===== config.mk =====
export PLATFORM = asap7
export DESIGN_NAME = execution_controller
export DESIGN_NICKNAME = d
export VERILOG_FILES = /design/src/rtl/execution_controller.sv
export SDC_FILE = /design/constraint.sdc
export NUM_CORES = 1
export LEC_CHECK = 0
export ABC_CLOCK_PERIOD_IN_PS = 230
export BUFFER_PORTS_ARGS = -buffer_cell BUFx2_ASAP7_75t_R
export CAP_MARGIN = 20
export CORE_ASPECT_RATIO = 0.9
export CORE_MARGIN = 3
export CORE_UTILIZATION = 41
export CORNER = BC
export DETAILED_ROUTE_END_ITERATION = 10
export GPL_TIMING_DRIVEN = 0
export PLACE_DENSITY_LB_ADDON = 0.1
export SYNTH_ARGS = -nofsm -noshare
export SYNTH_HDL_FRONTEND = slang
export SYNTH_SLANG_ARGS = --single-unit

===== constraint.sdc =====
# times in ps, capacitances in fF
create_clock -name clk -period 230 [get_ports clk]
set_clock_uncertainty 20 [all_clocks]
set_input_delay 23 -clock clk [delete_from_list [all_inputs] [get_ports clk]]
set_output_delay 23 -clock clk [all_outputs]
set_load 5 [all_outputs]

===== src/rtl/execution_controller.sv =====
// Run/debug sequencer: debounces the board buttons and drives a registered,
// glitch-free processor clock-enable and reset from a six-state FSM.
module execution_controller #(
   parameter int N               = 24,
   parameter int DEBOUNCE_CYCLES = 4,
   parameter int RST_CYCLES      = 3
) (
   input  logic         clk,
   input  logic         rst,
   input  logic         pwr,
   input  logic         dbg,
   input  logic         stp,
   input  logic         halt_req,
   output logic         proc_en,
   output logic         proc_rst,
   output logic [2:0]   state,
   output logic [N-1:0] cycle_count,
   output logic         done
);
   localparam int DW = $clog2(DEBOUNCE_CYCLES + 1);
   localparam int RW = $clog2(RST_CYCLES + 1);
   localparam logic [DW-1:0] DB_LAST  = DW'(DEBOUNCE_CYCLES - 1);
   localparam logic [RW-1:0] RST_LAST = RW'(RST_CYCLES - 1);

   typedef enum logic [2:0] {
      S_OFF   = 3'd0,
      S_RESET = 3'd1,
      S_RUN   = 3'd2,
      S_DEBUG = 3'd3,
      S_STEP  = 3'd4,
      S_HALT  = 3'd5
   } state_t;

   // Button vectors are ordered {stp, dbg, pwr}.
   logic [2:0]    sync1_q, sync1_d, sync2_q, sync2_d;
   logic [2:0]    lvl_q, lvl_d, press_q, press_d;
   logic [DW-1:0] db_cnt_q [3];
   logic [DW-1:0] db_cnt_d [3];
   state_t        state_q, state_d;
   logic [RW-1:0] rst_cnt_q, rst_cnt_d;
   logic          proc_en_q, proc_en_d, proc_rst_q, proc_rst_d, done_q, done_d;
   logic [N-1:0]  count_q, count_d;
   logic          pwr_ev, dbg_ev, stp_ev;

   always_comb begin
      sync1_d = {stp, dbg, pwr};
      sync2_d = sync1_q;
      lvl_d   = lvl_q;
      press_d = 3'b000;
      for (int i = 0; i < 3; i++) begin
         db_cnt_d[i] = '0;
         if (sync2_q[i] != lvl_q[i]) begin
            if (db_cnt_q[i] == DB_LAST) begin
               lvl_d[i]   = sync2_q[i];
               press_d[i] = ~sync2_q[i];
            end else begin
               db_cnt_d[i] = db_cnt_q[i] + 1'b1;
            end
         end
      end
   end

   assign pwr_ev = press_q[0];
   assign dbg_ev = press_q[1];
   assign stp_ev = press_q[2];

   // Nested if/else chains encode the pwr > halt_req > dbg > stp priority.
   always_comb begin
      state_d   = state_q;
      rst_cnt_d = '0;
      case (state_q)
         S_OFF: if (pwr_ev) state_d = S_RESET;
         S_RESET: begin
            if (pwr_ev)                      state_d = S_RESET;
            else if (rst_cnt_q == RST_LAST)  state_d = S_RUN;
            else                             rst_cnt_d = rst_cnt_q + 1'b1;
         end
         S_RUN: begin
            if (pwr_ev)        state_d = S_RESET;
            else if (halt_req) state_d = S_HALT;
            else if (dbg_ev)   state_d = S_DEBUG;
         end
         S_DEBUG: begin
            if (pwr_ev)        state_d = S_RESET;
            else if (dbg_ev)   state_d = S_RUN;
            else if (stp_ev)   state_d = S_STEP;
         end
         S_STEP:  state_d = halt_req ? S_HALT : S_DEBUG;
         S_HALT:  if (pwr_ev) state_d = S_RESET;
         default: state_d = S_OFF;
      endcase

      proc_en_d  = (state_d == S_RUN) || (state_d == S_STEP);
      proc_rst_d = (state_d == S_OFF) || (state_d == S_RESET);
      done_d     = (state_d == S_HALT);

      count_d = count_q;
      if (state_d == S_RESET)
         count_d = '0;
      else if (proc_en_q && (count_q != {N{1'b1}}))
         count_d = count_q + 1'b1;
   end

   // Synchronizers and debounced levels idle at 1 (released) so reset exit
   // never looks like a press.
   always_ff @(posedge clk or negedge rst) begin
      if (!rst) begin
         sync1_q    <= 3'b111;
         sync2_q    <= 3'b111;
         lvl_q      <= 3'b111;
         press_q    <= 3'b000;
         for (int i = 0; i < 3; i++) db_cnt_q[i] <= '0;
         state_q    <= S_OFF;
         rst_cnt_q  <= '0;
         proc_en_q  <= 1'b0;
         proc_rst_q <= 1'b1;
         done_q     <= 1'b0;
         count_q    <= '0;
      end else begin
         sync1_q    <= sync1_d;
         sync2_q    <= sync2_d;
         lvl_q      <= lvl_d;
         press_q    <= press_d;
         for (int i = 0; i < 3; i++) db_cnt_q[i] <= db_cnt_d[i];
         state_q    <= state_d;
         rst_cnt_q  <= rst_cnt_d;
         proc_en_q  <= proc_en_d;
         proc_rst_q <= proc_rst_d;
         done_q     <= done_d;
         count_q    <= count_d;
      end
   end

   assign proc_en     = proc_en_q;
   assign proc_rst    = proc_rst_q;
   assign done        = done_q;
   assign state       = state_q;
   assign cycle_count = count_q;

endmodule

==> Yosys cells after proc, flatten, opt, wreduce, memory -nomap -nowiden <==
Index checks and enable logic that the tools add are counted.
{ "op_classes": {"n_addsub": 5, "n_mul": 0, "n_div": 0, "order_cmp": 0, "n_eq_ne": 17, "n_shift": 0, "mux": 28, "bitwise_logic": 3, "n_reduce_logical": 10} }
{ "op_table": {"columns": ["operator", "count"], "rows": [
  ["two-way mux 24 bit", 2],
  ["two-way mux 3 bit", 16],
  ["adder 24 x 1 -> 24 bit (second input constant)", 1],
  ["inequality test 24 bit (second input constant)", 1],
  ["== test 3 x 2 -> 1 bit (second input constant)", 6],
  ["one-hot mux 3 bit (5 select lines)", 1],
  ["== test 3 bit (second input constant)", 4],
  ["adder 3 x 1 -> 3 bit (second input constant)", 3],
  ["== test 3 x 1 -> 1 bit (second input constant)", 2],
  ["zero test 3 bit", 2],
  ["two-way mux 1 bit", 6],
  ["two-way mux 2 bit", 3],
  ["AND reduction 2 bit", 3],
  ["inequality test 1 bit", 3],
  ["NOT 1 bit", 3],
  ["adder 2 x 1 -> 2 bit (second input constant)", 1],
  ["== test 2 bit (second input constant)", 1],
  ["logical OR 1 bit", 2],
  ["nonzero test 2 bit", 1],
  ["OR reduction 2 bit", 1],
  ["logical AND 1 bit", 1]
]} }
{ "totals": {"ff_bits": 53, "latch_bits": 0, "ram_bits": 0, "rom_bits": 0, "output_inout_bits": 30, "wordCells": 78, "memories": 0} }

==> Longest topological paths before layout <==
Gate-level depths: netlist of run 1.
{ "logic_depth": {"depth_word": 6, "ltp_mapped": 7, "ltp_nobuf": 5} }

==> Worst setup path after synthesis of run 1 <==
No wires, ideal clock.
{ "synth_timing": {"path_type": "flip-flop to flip-flop", "start": "reg count_q[3] (netlist: cycle_count[3])", "end": "reg count_q[17] (netlist: cycle_count[17])", "t_arrival_ps": 222.4, "t_required_ps": 195.3, "path_slack_ps": -27.0, "path_stages_with_launch": 6, "n_path_buf": 0, "period_less_slack_ps": 257.0, "path_cell_list": "DFFASRHQNx1 > OR5x1 > OR5x1 > OR5x1 > XNOR2x2 > OA21x2"} }
{ "synth_between": {"elab_chain_len": 3} }
{ "synth_rtl": {"columns": ["element", "line", "rtl"], "rows": [
  ["from (decl)", "42", "logic [N-1:0] count_q, count_d;"],
  ["from (signal assigned)", "130", "count_q <= count_d;"],
  ["adder 24 x 1 -> 24 bit or inequality test 24 bit (tied branches)", "101, 100", null],
  ["two-way mux 24 bit or logical AND 1 bit (tied branches)", "100", "else if (proc_en_q && (count_q != {N{1'b1}}))"],
  ["two-way mux 24 bit or nonzero test 2 bit (tied branches)", null, null]
]} }
Parallel ways exist; a longest one is shown, timed or not. The select of a mux whose other input is x is not followed.
A chain may end at the register's enable or synchronous reset.

==> Worst setup path after layout of run 1 <==
{ "layout_timing": {"start": "reg count_q[4] (netlist: cycle_count[4])", "end": "reg count_q[17] (netlist: cycle_count[17])"} }
The elaborated chain is that of the path after synthesis.

==> results of run 1 <==
power groups by stage:
stage | Clock (W) | Sequential, W | Combinational (W)
floorplan | 0 | 0.000372 | 0.000362
global placement | 0 | 0.000378 | 0.000432
detailed placement | 0 | 0.000379 | 0.000435
CTS | 0.000208 | 0.000362 | 0.000481
global route | 0.000217 | 0.000367 | 0.000512
finish | 0.000206 | 0.000362 | 0.000487
how the worst max path moves through the flow:
| stage | start | endpoint | slack (ps) | cells past startpoint |
|---|---|---|---|---|
| after CTS | cycle_count[2] | cycle_count[17] | -19 | 5 |
| after floorplan | cycle_count[3] | cycle_count[17] | -23 | 5 |
| after detailed placement | cycle_count[3] | cycle_count[17] | -36 | 5 |
| final | cycle_count[4] | cycle_count[17] | -17 | 5 |
| after global routing | cycle_count[4] | cycle_count[23] | -22 | 6 |
| after global placement | cycle_count[3] | cycle_count[17] | -36 | 5 |
per-stage QoR:
step,setup TNS (ps),hold slack (ps),area [um2],util [%]
after floorplan,-259,-22.8,42.1,-
after global placement,-560,4.11,46.6,50.7
after detailed placement,-548,4.20,46.6,50.7
after CTS,-213,0.898,51.1,55.6
after global routing,-341,0.0666,51.5,56.0
final,-224,-0.211,51.5,56.0
layer usage:
| layer | vias up | track usage (%) | wire, um |
|---|---|---|---|
| M1 | 1112 | - | - |
| M2 | 1637 | 9.04 | 336 |
| M3 | 138 | 7.93 | 394 |
| M4 | 27 | 1.64 | 78 |
| M5 | 0 | 0.787 | 17 |
| M6 | 0 | 0 | 0 |
| M7 | - | 0 | 0 |
sequential cells by signal, summed over array words and instances, names as in the netlist:
register     cells
cycle_count     24
db_cnt_q         9
done             1
lvl_q            3
press_q          3
proc_en          1
proc_rst         1
rst_cnt_q        2
state            3
sync1_q          3
sync2_q          3
critical path: stages, from the launching register on:
cell and delay [ps]:
DFFASRHQNx1 51, OR5x1 38, OR5x1 42, OR5x2 44, XNOR2x2 24, OA21x2 15
cells by family after synthesis:
logic type,Yosys count
simple gates,76
compound gates,61
buf+inv,58
flops,53
xor+xnor,13
other cells,1
cells in the final DEF (no fill, tap or decap), types with 6 or more instances in the layout:
cell type and instances:
NOR2x1 12, BUFx3 27, DFFASRHQNx1 53, AND2x2 9
BUFx2 61, OAI21x1 7, XNOR2x2 7, OA211x2 20
INVx1 48, OR4x1 12, OR3x1 14, NAND2x1 6
XOR2x2 6, AO21x1 10, TIEHIx1 53, OA21x2 12
repair_timing:
action,4_1_cts,5_1_grt
resized for setup,8,4
hold buffers,17,0
pin swaps,19,9
endpoints found under the setup margin,25,27
hold endpoints to repair,34,0
gates cloned,1,0
setup buffers,22,4
layout make-up:
cell class	count	area, um2
Buffer	9	0.846
Tap cell	66	1.92
Timing Repair Buffer	79	6.33
Tie cell	53	2.32
Inverter	49	2.16
Sequential cell	53	20.1
Clock inverter	1	0.0875
Multi-Input combinational cell	150	16.9
Fill cell	528	40.4
Clock buffer	7	0.831
==> results by group, run 1 <==
Floorplan
  • DIE WIDTH: 16.4 um
  • Total Die Area: 252 um2
  • Die Y: 15.4 um
  • # IOs: 36
  • Row cnt: 33
  • Initial Util: 43.3%
  • Core ar.: 91.9 um2

Global routing
  • Congestion Overflow GR: 0
  • Tot GR Track Use: 4.01%
  • Vias in the first global route: 2,696
  • Largest net degree at the start of global routing: 54
  • Global-route wire length before repair: 1320 um

Critical path
  • Crit. End Element: flip-flop
  • Worst r2r path cells: 5
  • Crit Path Category: flip-flop to flip-flop
  • Worst R2R Start: cycle_count[4]
  • R2R Setup Slk: -17 ps
  • CP Max Fanout: 4
  • Startpoint Class: flip-flop
  • Worst Path Arrival: 258 ps
  • Worst reg2reg endpoint: cycle_count[17]
  • WP data required: 241 ps

Pwr
  • Max VDD drop: 8.83 mV
  • Comb power frac: 46.2%
  • Seq pwr share: 34.3%
  • Net load switching power: 0.000430 W
  • Pwr/cell area: 20,500 nW/um2
  • Clk pwr share: 19.5%
  • Internal cell power: 0.000625 W
  • Tot Pwr: 0.00105 W
  • Leak pwr: 27.8 nW
  • Switching fraction of total power: 40.7%

Finish
  • Layout cell share with drive strength beyond 1: 41.4%
  • # diodes: 0
  • Synth-to-Final Area Change: 29.3%
  • Layout Cells excl Fill: 467
  • Final #Nets: 406

Place
  • Gpl congestion: 0.538
  • PortBufs: 35
  • Detail Placement HPWL: 593 um
  • Placed instance count: 415
  • Pre-CTS setup slack: -35.7 ps

Synth
  • Cells after Synth: 262
  • Commonest cells in the netlist: 53 x DFFASRHQNx1, 49 x INVx1, 20 x OA211x2
  • Post-synthesis sequential element count: 53
  • Post-Syn Area per Cell: 0.152 um2
  • Post-synthesis adder-cell area fraction: 0%
  • Synthesized cell area: 39.8 um2
  • Post-synthesis simple-gate area fraction: 17.9%
  • Yosys warnings: 1
  • Dominant cells by area after synthesis: DFFASRHQNx1 50%, OA211x2 5.9%, INVx1 5.4%, OR4x1 3.6%, NOR2x1 3.1%
  • Synth cell types: 27
  • Asr flop ratio synth: 100%
  • Share of the yosys chip area belonging to registers: 50.4%
  • Main combinational cell family by area after synthesis: compound AO/OA/AOI/OAI gates
  • Xor/xnor share of the synthesized area: 5.23%
  • Top-count cell post-synth: DFFASRHQNx1
  • Top FF cell, synth: DFFASRHQNx1
  • Top cell type's share of synthesized area: 50.4%
  • Yosys top cell by area: DFFASRHQNx1
  • Compound-Gate Fraction of Synth Area: 18.9%

Route
  • DRT Pass-1 Iters: 3
  • ANT nets after route: 0
  • Post-Route WL: 827 um
  • DRC errors left: 0
  • Vias/cell: 6.24
  • Avg WL per Cell: 1.77 um
  • Initial DRC Count: 93
  • Vias: 2,914

STA
  • Hold Vio Cnt, Final: 4
  • Tightest hold margin: -0.211 ps
  • Period utilization: 107%
  • Minimum clock period: 247 ps
  • Max Fclk: 4050 MHz
  • Final Max Tran Viols: 0
  • Worst slew slack as a fraction of its limit: 39.6%
  • Final setup viols: 24
  • Final worst setup slack: -16.9 ps
  • Worst Tran Pin Value: 193 ps
  • Unrepaired setup endpoints after global routing: yes

Clock tree
  • Max Root-Sink Buffers: 2
  • CTS H-tree depth: 2
  • Root Driver: BUFx2
  • Clk Latency, worst-skew pair: 44 ps
  • Clock slew at the register clock pins of the worst setup and hold paths: 35 ps
  • CTS Buf Count: 5
  • Clk sinks: 53
  • CTS tree: done

Outcome
  • Status: complete, but fails checks
  • Violated checks: hold timing, setup timing

Run
  • Max cap viols: 0

Min path
  • HP Class: primary input to asynchronous set/reset pin
(Power assumes the default switching activity.)
==> run 2, diff against run 1 <==
--- a/config.mk
+++ b/config.mk
@@ -5,9 +5,8 @@
 export SDC_FILE = /design/constraint.sdc
 export NUM_CORES = 1
 export LEC_CHECK = 0
-export ABC_CLOCK_PERIOD_IN_PS = 230
+export ABC_CLOCK_PERIOD_IN_PS = 300
 export BUFFER_PORTS_ARGS = -buffer_cell BUFx2_ASAP7_75t_R
-export CAP_MARGIN = 20
 export CORE_ASPECT_RATIO = 0.9
 export CORE_MARGIN = 3
 export CORE_UTILIZATION = 41
==> constraint.sdc (replaced) <==
# times in ps, capacitances in fF
create_clock -name clk -period 300 [get_ports clk]
set_clock_uncertainty 20 [all_clocks]
set_input_delay 30 -clock clk [delete_from_list [all_inputs] [get_ports clk]]
set_output_delay 30 -clock clk [all_outputs]
set_load 5 [all_outputs]
==> run 2 against run 1 <==
The flow now finishes without violations. Count of clock-buffer cells in the layout is the same. First-iteration DRC count fell by 17%. Sequential power decreased by 22%. Cell area fell by 5.6%. Routed wire length decreased by 3.0%. Sequential share of layout area increased by 2.3 points. Global-route usage shrank 0.12 points.
==> results by group, run 2 (synthesis gave the netlist of run 1 again) <==
Outcome
  • Status: completed

Floorplan
  • # IOs: 36 (unchanged)
  • Initial Util: 43.3% (unchanged)
  • Row cnt: 33 (unchanged)
  • Total Die Area: 252 um2 (unchanged)
  • Die Y: 15.4 um (unchanged)
  • DIE WIDTH: 16.4 um (unchanged)
  • Core ar.: 91.9 um2 (unchanged)

STA
  • Final Max Tran Viols: 0 (unchanged)
  • Final setup viols: 0 (-100%)
  • Worst Tran Pin Value: 195 ps (+2.04 ps)
  • Fin Setup TNS: 0 ps (+224 ps)
  • Worst slew slack as a fraction of its limit: 39.0% (-0.64 points)
  • Unrepaired setup endpoints after global routing: no
  • Minimum clock period: 277 ps (+30.1 ps)
  • Final worst setup slack: 23.0 ps (+39.9 ps)
  • Hold Vio Cnt, Final: 0 (-4)
  • Period utilization: 92.3% (-15 points)
  • Max Fclk: 3610 MHz (-11%)

Clock tree
  • Clk sinks: 53 (unchanged)
  • CTS hold repair buffers: 14 (-3)
  • Max Root-Sink Buffers: 2 (unchanged)
  • CTS H-tree depth: 2 (unchanged)
  • CTS Buf Count: 5 (unchanged)
  • Clock slew at the register clock pins of the worst setup and hold paths: 38 ps (+3 ps)
  • Setup Fix Bufs, Post-CTS: 0 (-100%)
  • Root Driver: BUFx2
  • Clk Latency, worst-skew pair: 45 ps (about the same)
  • CTS tree: done
  • Resize count post-CTS: 0 (-8)

Finish
  • Fin util: 52.9% (-3.2 points)
  • # diodes: 0 (unchanged)
  • Largest register FFs: 24 (unchanged)
  • Multi-input logic area: 16.8 um2 (-0.95%)
  • Leading cell types in the layout, fill and taps excluded: 62 x BUFx2, 53 x DFFASRHQNx1, 53 x TIEHIx1
  • Final #Nets: 377 (-7.1%)
  • Layout cell share with drive strength beyond 1: 35.2% (-6.2 points)
  • Fillers: 531 (+0.57%)
  • Reg area: 20.1 um2 (unchanged)
  • Commonest non-fill, non-tap cell in the layout: BUFx2
  • Synth-to-Final Area Change: 22.0%

Route
  • Avg WL per Cell: 1.83 um (+3.4%)
  • DRT Pass-1 Iters: 2 (-1)
  • ANT nets after route: 0 (unchanged)
  • Post-Route WL: 802 um (-3.0%)
  • Vias/cell: 6.35 (+1.7%)
  • DRC errors left: 0 (unchanged)
  • Initial DRC Count: 77 (-17%)
  • Vias: 2,780 (-4.6%)

Pwr
  • Max VDD drop: 5.11 mV (-42%)
  • Pwr/cell area: 16,000 nW/um2 (-22%)
  • Leak pwr: 23.4 nW (-16%)

Critical path
  • Crit Path Category: flip-flop to flip-flop
  • Slowest cell on the critical path: DFFASRHQNx1
  • Worst path bufs/invs: 0 (unchanged)
  • Worst path max stage delay: 60 ps (+9 ps)
  • Cell family with most CP delay: simple AND/OR/NAND/NOR gates
  • Most frequent cell on the critical path: OR5x1
  • Crit. End Element: flip-flop
  • CP Max Fanout: 5 (+1)
  • WP data required: 311 ps (+69 ps)
  • Startpoint Class: flip-flop
  • Worst Path Arrival: 288 ps (+29 ps)
  • Worst-path cell chain: OR5x1, OR5x1, OR5x1, XNOR2x2, OA21x2

Place
  • PortBufs: 35 (unchanged)
  • Gpl congestion: 0.533 (-1.1%)
  • Pre-CTS setup slack: 30.3 ps (+66.0 ps)
  • Detail Placement HPWL: 595 um (+0.34%)

Global routing
  • Tot GR Track Use: 3.89% (-0.12 points)
  • Congestion Overflow GR: 0 (unchanged)
  • Largest net degree at the start of global routing: 54 (unchanged)
  • Vias in the first global route: 2,466 (-8.5%)
  • Global-route wire length before repair: 1270 um (-3.7%)

Run
  • Max cap viols: 0 (unchanged)

Min path
  • HP Class: primary input to asynchronous set/reset pin
[run 2: worst register-to-register path: stages (launching register included)]
cell	delay, ps
DFFASRHQNx1	60
OR5x1	49
OR5x1	44
OR5x1	49
XNOR2x2	28
OA21x2	15
[run 2: worst paths after layout]
kind,depth (start not counted),endpoint,slack [ps],from
max,5,cycle_count[17],23,cycle_count[3]
min,2,db_cnt_q[7],3,rst
max reg2reg,5,cycle_count[17],23,cycle_count[3]
min reg2reg,1,sync2_q[1],12,sync1_q[1]
max in group asynchronous,2,sync1_q[2],169,rst
min in group clk,5,done,4,halt_req
[run 2: through the flow]
| step | instance area (um2) | hold WS [ps] | power, W | std cells |
|---|---|---|---|---|
| after floorplan | 42.1 | -15.8 | 0.000562 | 314 |
| after CTS | 48.5 | 1.03 | 0.000784 | 437 |
| after detailed placement | 46.6 | 11.1 | 0.000625 | 415 |
| after global placement | 46.6 | 10.9 | 0.000622 | 415 |
| after global routing | 48.6 | 1.45 | 0.000811 | 438 |
| final | 48.6 | 3.00 | 0.000780 | 438 |
[run 2: area by class of cell]
cell class	count	share of cell area, %
plain buffers	9	1.65
tie cells	53	4.77
multi-input cells	150	34.5
clock inverters	1	0.180
flip-flops and latches	53	41.3
well taps	66	3.96
inverters	49	4.41
clock buffers	7	1.71
repair buffers	50	7.50
[run 2: per-layer routing]
metal	part of all wire (%)	GRT usage, %	wire length (um)
M2	42	9.03	336
M4	8.4	1.56	67
M7	0	0	0
M6	0	0	0
M5	2.0	0.755	16
M3	48	7.51	382
[run 2: power by group]
part / total [W] / internal [W] / switching [W]
Combinational: 0.000338 / 0.000140 / 0.000199
Sequential: 0.000284 / 0.000243 / 0.0000407
Clock: 0.000158 / 0.0000709 / 0.0000867
==> run 3, diff against run 2 <==
--- a/config.mk
+++ b/config.mk
@@ -5,7 +5,7 @@
 export SDC_FILE = /design/constraint.sdc
 export NUM_CORES = 1
 export LEC_CHECK = 0
-export ABC_CLOCK_PERIOD_IN_PS = 300
+export ABC_CLOCK_PERIOD_IN_PS = 237
 export BUFFER_PORTS_ARGS = -buffer_cell BUFx2_ASAP7_75t_R
 export CORE_ASPECT_RATIO = 0.9
 export CORE_MARGIN = 3
==> constraint.sdc (replaced) <==
# times in ps, capacitances in fF
create_clock -name clk -period 237 [get_ports clk]
set_clock_uncertainty 20 [all_clocks]
set_input_delay 23.7 -clock clk [delete_from_list [all_inputs] [get_ports clk]]
set_output_delay 23.7 -clock clk [all_outputs]
set_load 5 [all_outputs]
==> run 3 against run 2 <==
The run now ends with hold timing, setup timing unresolved. Via count up 3.2%. Critical path depth is the same. Clock power grew 4%. Sequential share of layout area decreased by 1.5 points. Flip-flop and latch count is the same. Setup slack worse by 35 ps. Global-route usage hardly changed. Cell area grew 3.7%. Register-to-register slack got worse by 35 ps. Utilization increased by 2.0 points.
==> results by group, run 3 (synthesis gave the netlist of run 1 again) <==
Outcome
  • Status: complete, but fails checks
  • Violated checks: hold timing, setup timing

Finish
  • # diodes: 0 (unchanged)
  • Multi-input logic area: 16.9 um2 (+0.87%)
  • Largest register FFs: 24 (unchanged)
  • Final #Nets: 397 (+5.3%)
  • Fillers: 530 (-0.19%)
  • Leading cell types in the layout, fill and taps excluded: 62 x BUFx2, 53 x DFFASRHQNx1, 53 x TIEHIx1
  • Cell area after layout: 50.4 um2 (+3.7%)
  • Commonest non-fill, non-tap cell in the layout: BUFx2
  • Layout cell share with drive strength beyond 1: 39.5% (+4.3 points)
  • Synth-to-Final Area Change: 26.5%
  • Reg area: 20.1 um2 (unchanged)

Clock tree
  • Max Root-Sink Buffers: 2 (unchanged)
  • Clk Latency, worst-skew pair: 44 ps (about the same)
  • Clock slew at the register clock pins of the worst setup and hold paths: 35 ps (-3 ps)
  • Root Driver: BUFx2
  • Clk sinks: 53 (unchanged)
  • CTS tree: done
  • CTS H-tree depth: 2 (unchanged)
  • CTS Buf Count: 5 (unchanged)

Global routing
  • Largest net degree at the start of global routing: 54 (unchanged)
  • Congestion Overflow GR: 0 (unchanged)
  • Global-route wire length before repair: 1290 um (+1.3%)
  • Tot GR Track Use: 3.92% (+0.028 points)
  • Vias in the first global route: 2,590 (+5.0%)

Route
  • ANT nets after route: 0 (unchanged)
  • Vias: 2,870 (+3.2%)
  • Avg WL per Cell: 1.78 um (-2.9%)
  • Initial DRC Count: 61 (-21%)
  • DRC errors left: 0 (unchanged)
  • Post-Route WL: 814 um (+1.5%)
  • Vias/cell: 6.27 (-1.3%)
  • DRT Pass-1 Iters: 4 (+2)

Critical path
  • Worst Path Arrival: 262 ps (-26 ps)
  • CP Max Fanout: 4 (-1)
  • WP data required: 250 ps (-61 ps)
  • Startpoint Class: flip-flop
  • Crit. End Element: flip-flop
  • Crit Path Category: flip-flop to flip-flop
  • R2R Setup Slk: -12 ps (-35 ps)

Place
  • Gpl congestion: 0.539 (+1.3%)
  • Detail Placement HPWL: 588 um (-1.1%)
  • Post-Place Cell Area: 46.6 um2 (unchanged)
  • PortBufs: 35 (unchanged)
  • Pre-CTS setup slack: -29.9 ps (-60.2 ps)

STA
  • Worst Tran Pin Value: 204 ps (+8.84 ps)
  • Final Max Tran Viols: 0 (unchanged)
  • Unrepaired setup endpoints after global routing: yes
  • Max Fclk: 4010 MHz (+11%)
  • Worst slew slack as a fraction of its limit: 36.2% (-2.8 points)
  • Period utilization: 105% (+13 points)
  • Tightest hold margin: -5.49 ps (-8.49 ps)
  • Minimum clock period: 249 ps (-27.9 ps)
  • Hold Vio Cnt, Final: 2 (+2)
  • Final setup viols: 14 (+14)
  • Final worst setup slack: -12.1 ps (-35.1 ps)

Min path
  • HP Class: primary input to asynchronous set/reset pin

Run
  • Max cap viols: 0 (unchanged)

Pwr
  • Max VDD drop: 8.26 mV (+61%)
  • Leak pwr: 26.3 nW (+13%)
  • Pwr/cell area: 19,300 nW/um2 (+20%)

Floorplan
  • Die Y: 15.4 um (unchanged)
  • # IOs: 36 (unchanged)
  • Core ar.: 91.9 um2 (unchanged)
  • Initial Util: 43.3% (unchanged)
  • DIE WIDTH: 16.4 um (unchanged)
  • Row cnt: 33 (unchanged)
  • Total Die Area: 252 um2 (unchanged)
[run 3: cell types whose count changed in the layout (fill, tap and decap cells not counted), sizes merged]
cell	delta
INV	+1
BUF	+19
[run 3: timing repair]
action	4_1_cts	5_1_grt
hold endpoints to repair	32	0
setup endpoints to repair	25	23
pin swaps	9	7
setup buffers	17	2
resized for setup	4	1
hold buffers	16	0
[run 3: final cells by class]
type                            count  area share, %
Sequential cell                    53           39.9
Multi-Input combinational cell    150           33.5
Timing Repair Buffer               70           10.9
Tie cell                           53           4.60
Inverter                           49           4.25
Tap cell                           66           3.82
Buffer                              9           1.62
Clock buffer                        6           1.07
Clock inverter                      2          0.318
[run 3: metal layers]
layer	wire length [um]	GRT usage, %	vias up
M5	16	0.690	0
M6	0	0	0
M1	-	-	1094
M7	0	0	-
M3	376	7.42	118
M4	66	1.81	22
M2	355	9.10	1636
[run 3: power by group]
| group | internal, W | total [W] | switching [W] |
|---|---|---|---|
| Sequential | 0.000308 | 0.000352 | 0.0000440 |
| Clock | 0.0000538 | 0.000165 | 0.000111 |
| Combinational | 0.000194 | 0.000456 | 0.000262 |
[run 3: final timing paths]
path                              endpoint  cells past startpoint      startpoint
max                        cycle_count[17]                      5  cycle_count[2]
min                           rst_cnt_q[1]                      2             rst
max reg2reg                cycle_count[17]                      5  cycle_count[2]
min reg2reg                     sync2_q[0]                      1      sync1_q[0]
max in group asynchronous       sync2_q[2]                      2             rst
min in group clk                  state[1]                      5        halt_req
[run 3: worst max-delay path: stages (launching register included)]
cell and delay [ps]:
DFFASRHQNx1 53, OR5x1 38, OR5x1 40, OR5x2 48
XNOR2x2 24, OA21x2 15
[run 3: metrics by stage]
stage / util [%] / total power, W / setup TNS, ps / instances / hold WS (ps)
floorplan: - / 0.000712 / -126 / 314 / -22.1
global placement: 50.7 / 0.000787 / -397 / 415 / 4.84
detailed placement: 50.7 / 0.000791 / -408 / 415 / 4.91
CTS: 54.6 / 0.000972 / -61.2 / 456 / 0.556
global route: 54.8 / 0.00101 / -148 / 458 / 0.188
finish: 54.8 / 0.000973 / -74.9 / 458 / -5.49
